[src/rtl/urv_divider_ctrl_pkg.sv]
// -----------------------------------------------------------------------------
// urv_divider_ctrl_pkg
//   Shared definitions for the RV32M iterative divider:
//     - FUNC_* : x_fun_i encodings for DIV/DIVU/REM/REMU
//     - RD_SOURCE_DIVIDE : writeback source select that decode uses for divide ops
//     - div_state_t : sequencer state encodings (DIV_ST_*)
//     - helpers classifying a function code as signed / remainder
// -----------------------------------------------------------------------------
package urv_divider_ctrl_pkg;

    localparam int DATA_W = 32;

    localparam logic [2:0] FUNC_DIV  = 3'b100;
    localparam logic [2:0] FUNC_DIVU = 3'b101;
    localparam logic [2:0] FUNC_REM  = 3'b110;
    localparam logic [2:0] FUNC_REMU = 3'b111;

    localparam logic [2:0] RD_SOURCE_DIVIDE = 3'd4;

    typedef enum logic [2:0] {
        DIV_ST_IDLE = 3'd0,
        DIV_ST_PREP = 3'd1,
        DIV_ST_ITER = 3'd2,
        DIV_ST_FIX  = 3'd3,
        DIV_ST_DONE = 3'd4
    } div_state_t;

    function automatic logic is_signed_op(input logic [2:0] fun);
        return (fun == FUNC_DIV) || (fun == FUNC_REM);
    endfunction

    function automatic logic is_rem_op(input logic [2:0] fun);
        return (fun == FUNC_REM) || (fun == FUNC_REMU);
    endfunction

endpackage

[src/rtl/urv_div_step.sv]
// -----------------------------------------------------------------------------
// urv_div_step
//   Combinational restoring shift-subtract step retiring BITS quotient bits.
//   The dividend is held in the quotient register and shifted out MSB-first
//   into the partial remainder while quotient bits shift in at the LSB.
// Ports:
//   rem_i     in  32  partial remainder (always < divisor, or any value if divisor 0)
//   quot_i    in  32  remaining dividend bits / quotient bits so far
//   divisor_i in  32  divisor magnitude
//   rem_o     out 32  next partial remainder
//   quot_o    out 32  next dividend/quotient register
// -----------------------------------------------------------------------------
module urv_div_step
    import urv_divider_ctrl_pkg::*;
#(
    parameter int BITS = 1
) (
    input  logic [DATA_W-1:0] rem_i,
    input  logic [DATA_W-1:0] quot_i,
    input  logic [DATA_W-1:0] divisor_i,
    output logic [DATA_W-1:0] rem_o,
    output logic [DATA_W-1:0] quot_o
);

    logic [DATA_W-1:0] r;
    logic [DATA_W-1:0] q;
    logic [DATA_W:0]   trial;

    always_comb begin
        r     = rem_i;
        q     = quot_i;
        trial = '0;
        for (int b = 0; b < BITS; b++) begin
            // 33-bit trial value: remainder shifted left with next dividend bit
            trial = {r, q[DATA_W-1]};
            q     = {q[DATA_W-2:0], 1'b0};
            if (trial >= {1'b0, divisor_i}) begin
                trial = trial - {1'b0, divisor_i};
                q[0]  = 1'b1;
            end
            // After a subtract trial < divisor; without one trial < divisor as
            // well, so the top bit is always zero here.
            r = trial[DATA_W-1:0];
        end
        rem_o  = r;
        quot_o = q;
    end

endmodule

[src/rtl/urv_divider_ctrl.sv]
// -----------------------------------------------------------------------------
// urv_divider_ctrl
//   Sequencer and datapath for iterative RV32M DIV/DIVU/REM/REMU in the execute
//   stage. Accepts one op from X, requests a stall while iterating, and returns
//   a registered 32-bit result for writeback.
//
//   Optional feature macro: URV_DIV_EARLY_OUT_EN
//     defined   - divide by zero skips the iterations (done 3 cycles after accept)
//     undefined - constant latency for every op
//
// Ports:
//   clk_i          in   1   clock
//   rst_n_i        in   1   asynchronous reset, active low
//   x_start_i      in   1   X holds a valid divide op (level, held while stalled)
//   x_stall_i      in   1   pipeline held by another source
//   x_kill_i       in   1   flush X; aborts any operation in progress
//   x_fun_i        in   3   100 DIV, 101 DIVU, 110 REM, 111 REMU
//   x_rs1_i        in   32  dividend
//   x_rs2_i        in   32  divisor
//   x_stall_req_o  out  1   stall request (combinational)
//   x_done_o       out  1   result valid for writeback
//   x_result_o     out  32  quotient or remainder
// -----------------------------------------------------------------------------
module urv_divider_ctrl
    import urv_divider_ctrl_pkg::*;
#(
    parameter int BITS_PER_CYCLE = 1
) (
    input  logic              clk_i,
    input  logic              rst_n_i,
    input  logic              x_start_i,
    input  logic              x_stall_i,
    input  logic              x_kill_i,
    input  logic [2:0]        x_fun_i,
    input  logic [DATA_W-1:0] x_rs1_i,
    input  logic [DATA_W-1:0] x_rs2_i,
    output logic              x_stall_req_o,
    output logic              x_done_o,
    output logic [DATA_W-1:0] x_result_o
);

    localparam int         N_ITER    = DATA_W / BITS_PER_CYCLE;
    localparam logic [4:0] ITER_LAST = 5'(N_ITER - 1);

    div_state_t        state, state_nxt;
    logic [2:0]        fun_q;
    logic [DATA_W-1:0] rs1_q, rs2_q;
    logic [DATA_W-1:0] divisor_q, quot_q, rem_q, result_q;
    logic [4:0]        cnt_q;
    logic              q_neg_q, r_neg_q, dbz_q;
    logic [DATA_W-1:0] step_rem, step_quot;
    logic              accept;

    function automatic logic [DATA_W-1:0] neg_if(input logic cond,
                                                 input logic [DATA_W-1:0] v);
        return cond ? (~v + 1'b1) : v;
    endfunction

    assign accept        = (state == DIV_ST_IDLE) && x_start_i && !x_kill_i;
    assign x_stall_req_o = x_start_i && (state != DIV_ST_DONE) && !x_kill_i;
    assign x_done_o      = (state == DIV_ST_DONE);
    assign x_result_o    = result_q;

    urv_div_step #(
        .BITS      (BITS_PER_CYCLE)
    ) u_step (
        .rem_i     (rem_q),
        .quot_i    (quot_q),
        .divisor_i (divisor_q),
        .rem_o     (step_rem),
        .quot_o    (step_quot)
    );

    always_ff @(posedge clk_i or negedge rst_n_i) begin
        if (!rst_n_i) state <= DIV_ST_IDLE;
        else          state <= state_nxt;
    end

    always_comb begin
        state_nxt = state;
        if (x_kill_i) begin
            state_nxt = DIV_ST_IDLE;
        end else begin
            case (state)
                DIV_ST_IDLE: if (x_start_i) state_nxt = DIV_ST_PREP;
`ifdef URV_DIV_EARLY_OUT_EN
                DIV_ST_PREP: state_nxt = (rs2_q == '0) ? DIV_ST_FIX : DIV_ST_ITER;
`else
                DIV_ST_PREP: state_nxt = DIV_ST_ITER;
`endif
                DIV_ST_ITER: if (cnt_q == '0) state_nxt = DIV_ST_FIX;
                DIV_ST_FIX:  state_nxt = DIV_ST_DONE;
                // Holding in DONE while stalled keeps the still-present op
                // from being accepted a second time.
                DIV_ST_DONE: if (!x_stall_i) state_nxt = DIV_ST_IDLE;
                default:     state_nxt = DIV_ST_IDLE;
            endcase
        end
    end

    always_ff @(posedge clk_i or negedge rst_n_i) begin
        if (!rst_n_i) begin
            fun_q     <= '0;
            rs1_q     <= '0;
            rs2_q     <= '0;
            divisor_q <= '0;
            quot_q    <= '0;
            rem_q     <= '0;
            cnt_q     <= '0;
            q_neg_q   <= 1'b0;
            r_neg_q   <= 1'b0;
            dbz_q     <= 1'b0;
            result_q  <= '0;
        end else begin
            case (state)
                DIV_ST_IDLE: begin
                    if (accept) begin
                        fun_q <= x_fun_i;
                        rs1_q <= x_rs1_i;
                        rs2_q <= x_rs2_i;
                    end
                end
                DIV_ST_PREP: begin
                    // Unsigned core works on magnitudes; signs are reapplied in FIX.
                    q_neg_q   <= is_signed_op(fun_q) && (rs1_q[DATA_W-1] ^ rs2_q[DATA_W-1]);
                    r_neg_q   <= is_signed_op(fun_q) && rs1_q[DATA_W-1];
                    quot_q    <= neg_if(is_signed_op(fun_q) && rs1_q[DATA_W-1], rs1_q);
                    divisor_q <= neg_if(is_signed_op(fun_q) && rs2_q[DATA_W-1], rs2_q);
                    rem_q     <= '0;
                    cnt_q     <= ITER_LAST;
                    dbz_q     <= (rs2_q == '0);
                end
                DIV_ST_ITER: begin
                    rem_q  <= step_rem;
                    quot_q <= step_quot;
                    if (cnt_q != '0) cnt_q <= cnt_q - 5'd1;
                end
                DIV_ST_FIX: begin
                    // Zero divisor takes the architectural result directly; the
                    // core's values may be partial when iterations were skipped.
                    if (!x_kill_i) begin
                        if (dbz_q)
                            result_q <= is_rem_op(fun_q) ? rs1_q : '1;
                        else if (is_rem_op(fun_q))
                            result_q <= neg_if(r_neg_q, rem_q);
                        else
                            result_q <= neg_if(q_neg_q, quot_q);
                    end
                end
                default: ;
            endcase
        end
    end

endmodule
[config.mk]
export PLATFORM = ihp-sg13g2
export DESIGN_NAME = urv_divider_ctrl
export DESIGN_NICKNAME = d
export VERILOG_FILES = /design/src/rtl/urv_divider_ctrl_pkg.sv /design/src/rtl/urv_div_step.sv /design/src/rtl/urv_divider_ctrl.sv
export SDC_FILE = /design/constraint.sdc
export NUM_CORES = 1
export LEC_CHECK = 0
export BUFFER_PORTS_ARGS = -buffer_cell sg13g2_buf_2
export CAP_MARGIN = 0
export CORE_MARGIN = 20
export CORE_UTILIZATION = 58
export CTS_CLUSTER_DIAMETER = 80
export DETAILED_ROUTE_END_ITERATION = 7
export HOLD_SLACK_MARGIN = 0.1
export PLACE_DENSITY = 0.79
export SLEW_MARGIN = 20
export SYNTH_ARGS = -nofsm -noshare
export SYNTH_HDL_FRONTEND = slang
export SYNTH_HIERARCHICAL = 1
export SYNTH_SLANG_ARGS = --single-unit
[constraint.sdc]
create_clock -name clk_i -period 2.6 [get_ports clk_i]
set_clock_uncertainty 0.05 [all_clocks]
set_input_delay 0.65 -clock clk_i [delete_from_list [all_inputs] [get_ports clk_i]]
set_output_delay 0.65 -clock clk_i [all_outputs]
set_load 0.01 [all_outputs]
-- After elaboration in Yosys (flattened, before gate mapping)
Index checks and enable logic that the tools add are counted.
W data, S select, Z words.
- $lt $le $gt $ge: 1
- $add $sub $neg: 6
- bitwise operators: 6
- equality and inequality tests: 12
- shifts and indexed selects: 0
- mux-type cells: 18
- reduce and logical (&&, ||, !) cells: 19
- multipliers: 0
- divide/modulo/power cells: 0
- operator list (cell ; count):
    $mux W32 ; 8
    $add A32 B1 Y32 const B ; 4
    $not A32 Y32 ; 4
    $pmux W32 S2 ; 2
    $ge A33 B32 Y1 ; 1
    $logic_not A32 Y1 ; 1
    $sub A32 B32 Y32 ; 1
    $pmux W3 S5 ; 1
    $eq A3 B3 Y1 const B ; 4
    $mux W3 ; 4
    $ne A3 B3 Y1 const B ; 4
    $pmux W5 S2 ; 1
    $logic_and A1 B1 Y1 ; 7
    $eq A3 B2 Y1 const B ; 2
    $reduce_and A2 Y1 ; 3
    $logic_not A5 Y1 ; 1
    $mux W5 ; 1
    $reduce_bool A5 Y1 ; 1
    $sub A5 B1 Y5 const B ; 1
    $eq A3 B1 Y1 const B ; 1
    $logic_not A3 Y1 ; 1
    $reduce_and A3 Y1 ; 1
    $logic_or A1 B1 Y1 ; 2
    $ne A2 B2 Y1 const B ; 1
    other kinds (5) ; 5
- bits in writable memories: 0
- bits in latches: 0
- memories: 0
- memory bits (read-only): 0
- input bits: 72
- logic and storage cells: 74
- register bits after elaboration: 206
- output and inout bits: 34

-- Depth between registers and ports, before layout
- depth in word-level cells: 5
- gate-level depth with buffers: 17
- depth with buffers taken out: 13

-- By module
The synthesis kept the hierarchy.
- by module, submodules not included (module ; cells each ; times used ; seq. area each (um^2) ; area each (um^2)):
    urv_divider_ctrl ; 1293 ; 1 ; 10091.7 ; 21275.3
    urv_div_step ; 472 ; 1 ; 0.0 ; 4958.6

-- Worst setup path after synthesis
No wires, ideal clock.
- path type: register -> register
- start point: reg rem_q[10]
- end point: reg rem_q[9]
- cell stages (with the launch flop): 18
- clock period less this slack: 2.198 ns
- buffers on the path: 4
- required time: 2.431 ns
- setup slack: 0.402 ns
- arrival: 2.029 ns
- setup time: 0.119 ns
- cells stage by stage: dfrbpq_1 -> buf_16 -> xor2_1 -> nor4_2 -> nand3_1 -> a221oi_1 -> or4_1 -> buf_4 -> o21ai_1 -> nand4_1 -> and4_2 -> a21o_2 -> buf_16 -> buf_16 -> nand3_1 -> xnor2_1 -> a22oi_1 -> inv_1
- longest elaborated chain between the ends: 3
- ends and longest elaborated chain (element ; RTL line ; source):
    start, declared ; urv_divider_ctrl.sv:48 ; logic [DATA_W-1:0] divisor_q, quot_q, rem_q, result_q;
    start signal, assigned ; urv_divider_ctrl.sv:134 ; rem_q <= step_rem;
    $ge A33 B32 Y1 ; urv_div_step.sv:37 ; if (trial >= {1'b0, divisor_i}) begin
    $mux W32 ; urv_div_step.sv:37 ;
    net step_rem[9] ; urv_divider_ctrl.sv:51 ; logic [DATA_W-1:0] step_rem, step_quot;
    $pmux W32 S2 ; urv_divider_ctrl.sv:115 ; case (state)
The timed path passes the listed nets, and every way through them passes these cells.
A chain may end at the register's enable or synchronous reset.

-- Final worst setup path
- start point: reg quot_q[31]
- end point: reg rem_q[21]
- longest elaborated chain between the ends: 3
- elaborated cells on any way between the ends: 4
- those cells by class: add/sub: 1; order compare: 1; mux: 2
- ends and longest elaborated chain (element ; RTL line ; source):
    start, declared ; urv_divider_ctrl.sv:48 ;
    start signal, assigned ; urv_divider_ctrl.sv:127 ; quot_q <= neg_if(is_signed_op(fun_q) && rs1_q[DATA_W-1], rs1_q);
    start signal, assigned ; urv_divider_ctrl.sv:135 ; quot_q <= step_quot;
    $sub A32 B32 Y32 or $ge A33 B32 Y1 (tied branches) ; urv_div_step.sv:38, urv_div_step.sv:37 ;
    $mux W32 (*) ; urv_div_step.sv:37 ;
    net step_rem[21] ; urv_divider_ctrl.sv:51 ;
    $pmux W32 S2 (*) ; urv_divider_ctrl.sv:115 ;
The timed path passes the listed nets; every way through them passes the cells marked *.

==> qor.csv <==
stage,metric,value,unit
sta,fanout_violations,0,
clock_tree,root_buffer,buf_8,
power_and_ir_drop,power_density,564,nW/µm²
floorplan,die_area,63800,µm²
critical_path,cp_slowest_cell,or4_1,
sta,report.final.slew_viol_count,0,
floorplan,rows,55,
yosys,synth_top_flop_cell,dfrbpq_1,
floorplan,ioPinCount,106,
yosys,ys_types,39,
layout,post-route-util,63.8,%
power_and_ir_drop,p_total,15.9,mW
sta,setup_viol,0,
floorplan,die_w,253,µm
sta,hold_violations,0,
power_and_ir_drop,seqPwrFrac,43.1,%
routing,vias_per_cell,6.94,
routing,drtIter0Drc,962,
clock_tree,cts_tree,built,
critical_path,worst_ep_arrival_time,2.59,ns
sta,rsz0062_at_grt,no,
routing,drc_errors,0,
global_routing,grt_pass1_wl,85.8,mm
layout,fin_nets,1970,
critical_path,cp.buffers_inverters,2,
critical_path,critPathLaunchType,register,
clock_tree,clk_path_buf_depth,3,
routing,first_pass_iters,5,
floorplan,core,44100,µm²
routing,ant_nets,0,
sta,period_minus_slack,2.45,ns
sta,slew-limit-headroom,82.1,%
global_routing,grt-ovfl-total,0,
yosys,synth_seq_cells,206,
power_and_ir_drop,netSwitchingFraction,34.7,%
clock_tree,hold_buffers,0,
critical_path,slowest_delay,0.26,ns
placement,io_buffer_count,105,
yosys,netlist.top_cell.by_area,dfrbpq_1,
power_and_ir_drop,p_sw,5.52,mW
yosys,yosys.area.top_type_share,38.5,%
sta,worst_pin_slew,0.448,ns
routing,wl_per_cell,29.1,µm
yosys,syn_nets,1837,
global_routing,track_usage,11.1,%
critical_path,path_max_fanout,8,
yosys,yosysMostFrequentCell,dfrbpq_1,
layout,design_area,28200,µm²
power_and_ir_drop,ir_drop,15.3,mV
routing,vias,13196,
clock_tree,clock_sinks,206,
clock_tree,path_clk_slew,0.03,ns
power_and_ir_drop,power_frac_comb,39.9,%
placement,dp_cells,1858,
power_and_ir_drop,power.share.clock,16.9,%
global_routing,grt_max_degree,9,
yosys,synthTopCellsByArea,"dfrbpq_1, mux2_1, o21ai_1",
layout,instances_no_fill,1902,
floorplan,nWellTaps,0,
clock_tree,h-tree-depth,2,
critical_path,worst_ep_required_time,2.75,ns
sta,fmax,409,MHz
placement,place_area,26700,µm²
floorplan,floorplan.initialDensity,59.5,%
critical_path,worstSetupPathType,reg -> reg,
yosys,syn_area,26200,µm²
placement,place_hpwl,43.9,mm
global_routing,antenna_found_initial,0,
global_routing,grt_pass1_vias,12659,
yosys,yosysWarnings,4,
critical_path,cp-end-kind,register,
hold_path,hold_class,reg -> reg,
status,run_status,"complete, no violations",
placement,place.gp.congestion,0.538,
yosys,synthTopCellsByCount,"dfrbpq_1, o21ai_1, buf_1, nand2_1, xnor2_1",
critical_path,cp_cell_sequence,nand2b_1 -> a21oi_1 -> a21o_1 -> a21oi_1 -> or4_1 -> o21ai_1 -> nand4_1 -> and4_2 -> a21o_2 -> buf_2 -> and4_2 -> nor4_2 -> a22oi_1 -> inv_1,
power_and_ir_drop,power.leakage,1160,nW
yosys,ys_seq_area_share,38.5,%
yosys,synth_cells,1765,
critical_path,crit_family,simple AND/OR/NAND/NOR gates,
clock_tree,cts_made_buffers,32,
layout,syn_to_final_growth,7.30,%
clock_tree,insertion_delay,0.31,ns
layout,antenna_cells,0,
routing,totalWireLength,55.3,mm
sta,final.setup.tns,0,ns
power_and_ir_drop,p_int,10.4,mW
layout,fillers,2259,
run,drv_cap,0,
floorplan,die_h,253,µm
yosys,syn_avg_cell_area,14.9,µm²
layout,drive_above_1_share,9.15,%
sta,period_share,94.1,%
## cells by family after synthesis
logic type,count (synthesis),synth area share [%]
AND/OR/NAND/NOR,652,23.2
flip-flops,206,38.5
XOR/XNOR,153,8.47
multiplexers,94,6.50
AO/OA/AOI/OAI,379,14.5
buffers and inverters,281,8.89
## flip-flops by register name, indices dropped and copies added, names as in the netlist, 3 cells and up
register / flops
state: 3
rs1_q: 32
cnt_q: 5
fun_q: 3
quot_q: 32
rem_q: 32
rs2_q: 32
divisor_q: 32
x_result_o: 32
## stage by stage
| step | hold slack, ns | worst slack, ns |
|---|---|---|
| after floorplan | 0.210 | 0.402 |
| after global placement | 0.223 | 0.254 |
| after detailed placement | 0.226 | 0.101 |
| after CTS | 0.234 | 0.0743 |
| after global routing | 0.253 | 0.0274 |
| final | 0.232 | 0.154 |
## worst reg2reg max path, stage delays in order, from the launching register on
cell      delay (ns)
dfrbpq_1        0.23
nand2b_1        0.17
a21oi_1         0.15
a21o_1          0.16
a21oi_1         0.11
or4_1           0.26
o21ai_1         0.22
nand4_1         0.14
and4_2          0.15
a21o_2          0.18
buf_2           0.13
and4_2          0.12
nor4_2          0.13
a22oi_1         0.09
inv_1           0.04
## power groups by stage
stage               combinational, mW  clock (mW)  sequential, mW
CTS                              6.21        2.69            6.83
floorplan                        5.39           0            6.46
global placement                 6.00           0            6.83
detailed placement               6.17           0            6.87
global route                     6.94        2.80            6.98
finish                           6.35        2.69            6.85
## area by class of cell
cell class | instances | area [µm²] | share of cell area [%]
Inverter | 89 | 486 | 1.73
Timing Repair Buffer | 291 | 2320 | 8.26
Sequential cell | 206 | 10100 | 35.8
Clock inverter | 4 | 27.2 | 0.0967
Multi-Input combinational cell | 1278 | 13800 | 49.1
Clock buffer | 34 | 1410 | 5.01
## worst paths after layout
| path | from | to | slack [ns] | cells past startpoint |
|---|---|---|---|---|
| max | quot_q[31]$_DFFE_PN0P_ | rem_q[21]$_DFFE_PN0P_ | 0.15 | 14 |
| max in group asynchronous | rst_n_i | quot_q[14]$_DFFE_PN0P_ | 1.27 | 4 |
| min reg2reg | x_result_o[21]$_DFFE_PN0P_ | x_result_o[21]$_DFFE_PN0P_ | 0.23 | 2 |
| max reg2reg | quot_q[31]$_DFFE_PN0P_ | rem_q[21]$_DFFE_PN0P_ | 0.15 | 14 |
| min | x_result_o[21]$_DFFE_PN0P_ | x_result_o[21]$_DFFE_PN0P_ | 0.23 | 2 |
| min in group asynchronous | rst_n_i | rs1_q[2]$_DFFE_PN0P_ | 0.68 | 2 |
## cells in the final DEF (no fill, tap or decap), drive strengths merged, types with 62 or more instances in the layout
master	count
xnor2	103
mux2	94
a21oi	81
dfrbpq	206
nor2	99
nor3	64
nand3	62
inv	93
buf	325
o21ai	182
nand2	137
## metal layers
layer / vias up / share of wire [%] / global-route usage (%) / wire length [µm]
Metal2: 6090 / 49 / 26.8 / 27000
Metal1: 6527 / - / - / -
Metal4: 2 / 5.7 / 0.338 / 3150
Metal3: 577 / 45 / 18.0 / 25000
Metal5: - / 0.13 / 0.0536 / 73
## what timing repair did
item / in CTS / in global routing
setup buffers: 0 / 6
endpoints found under the setup margin: 0 / 23
resized for setup: 0 / 2
endpoints found under the hold margin: 0 / 0
Note: power is estimated with default switching activity, not from simulation.
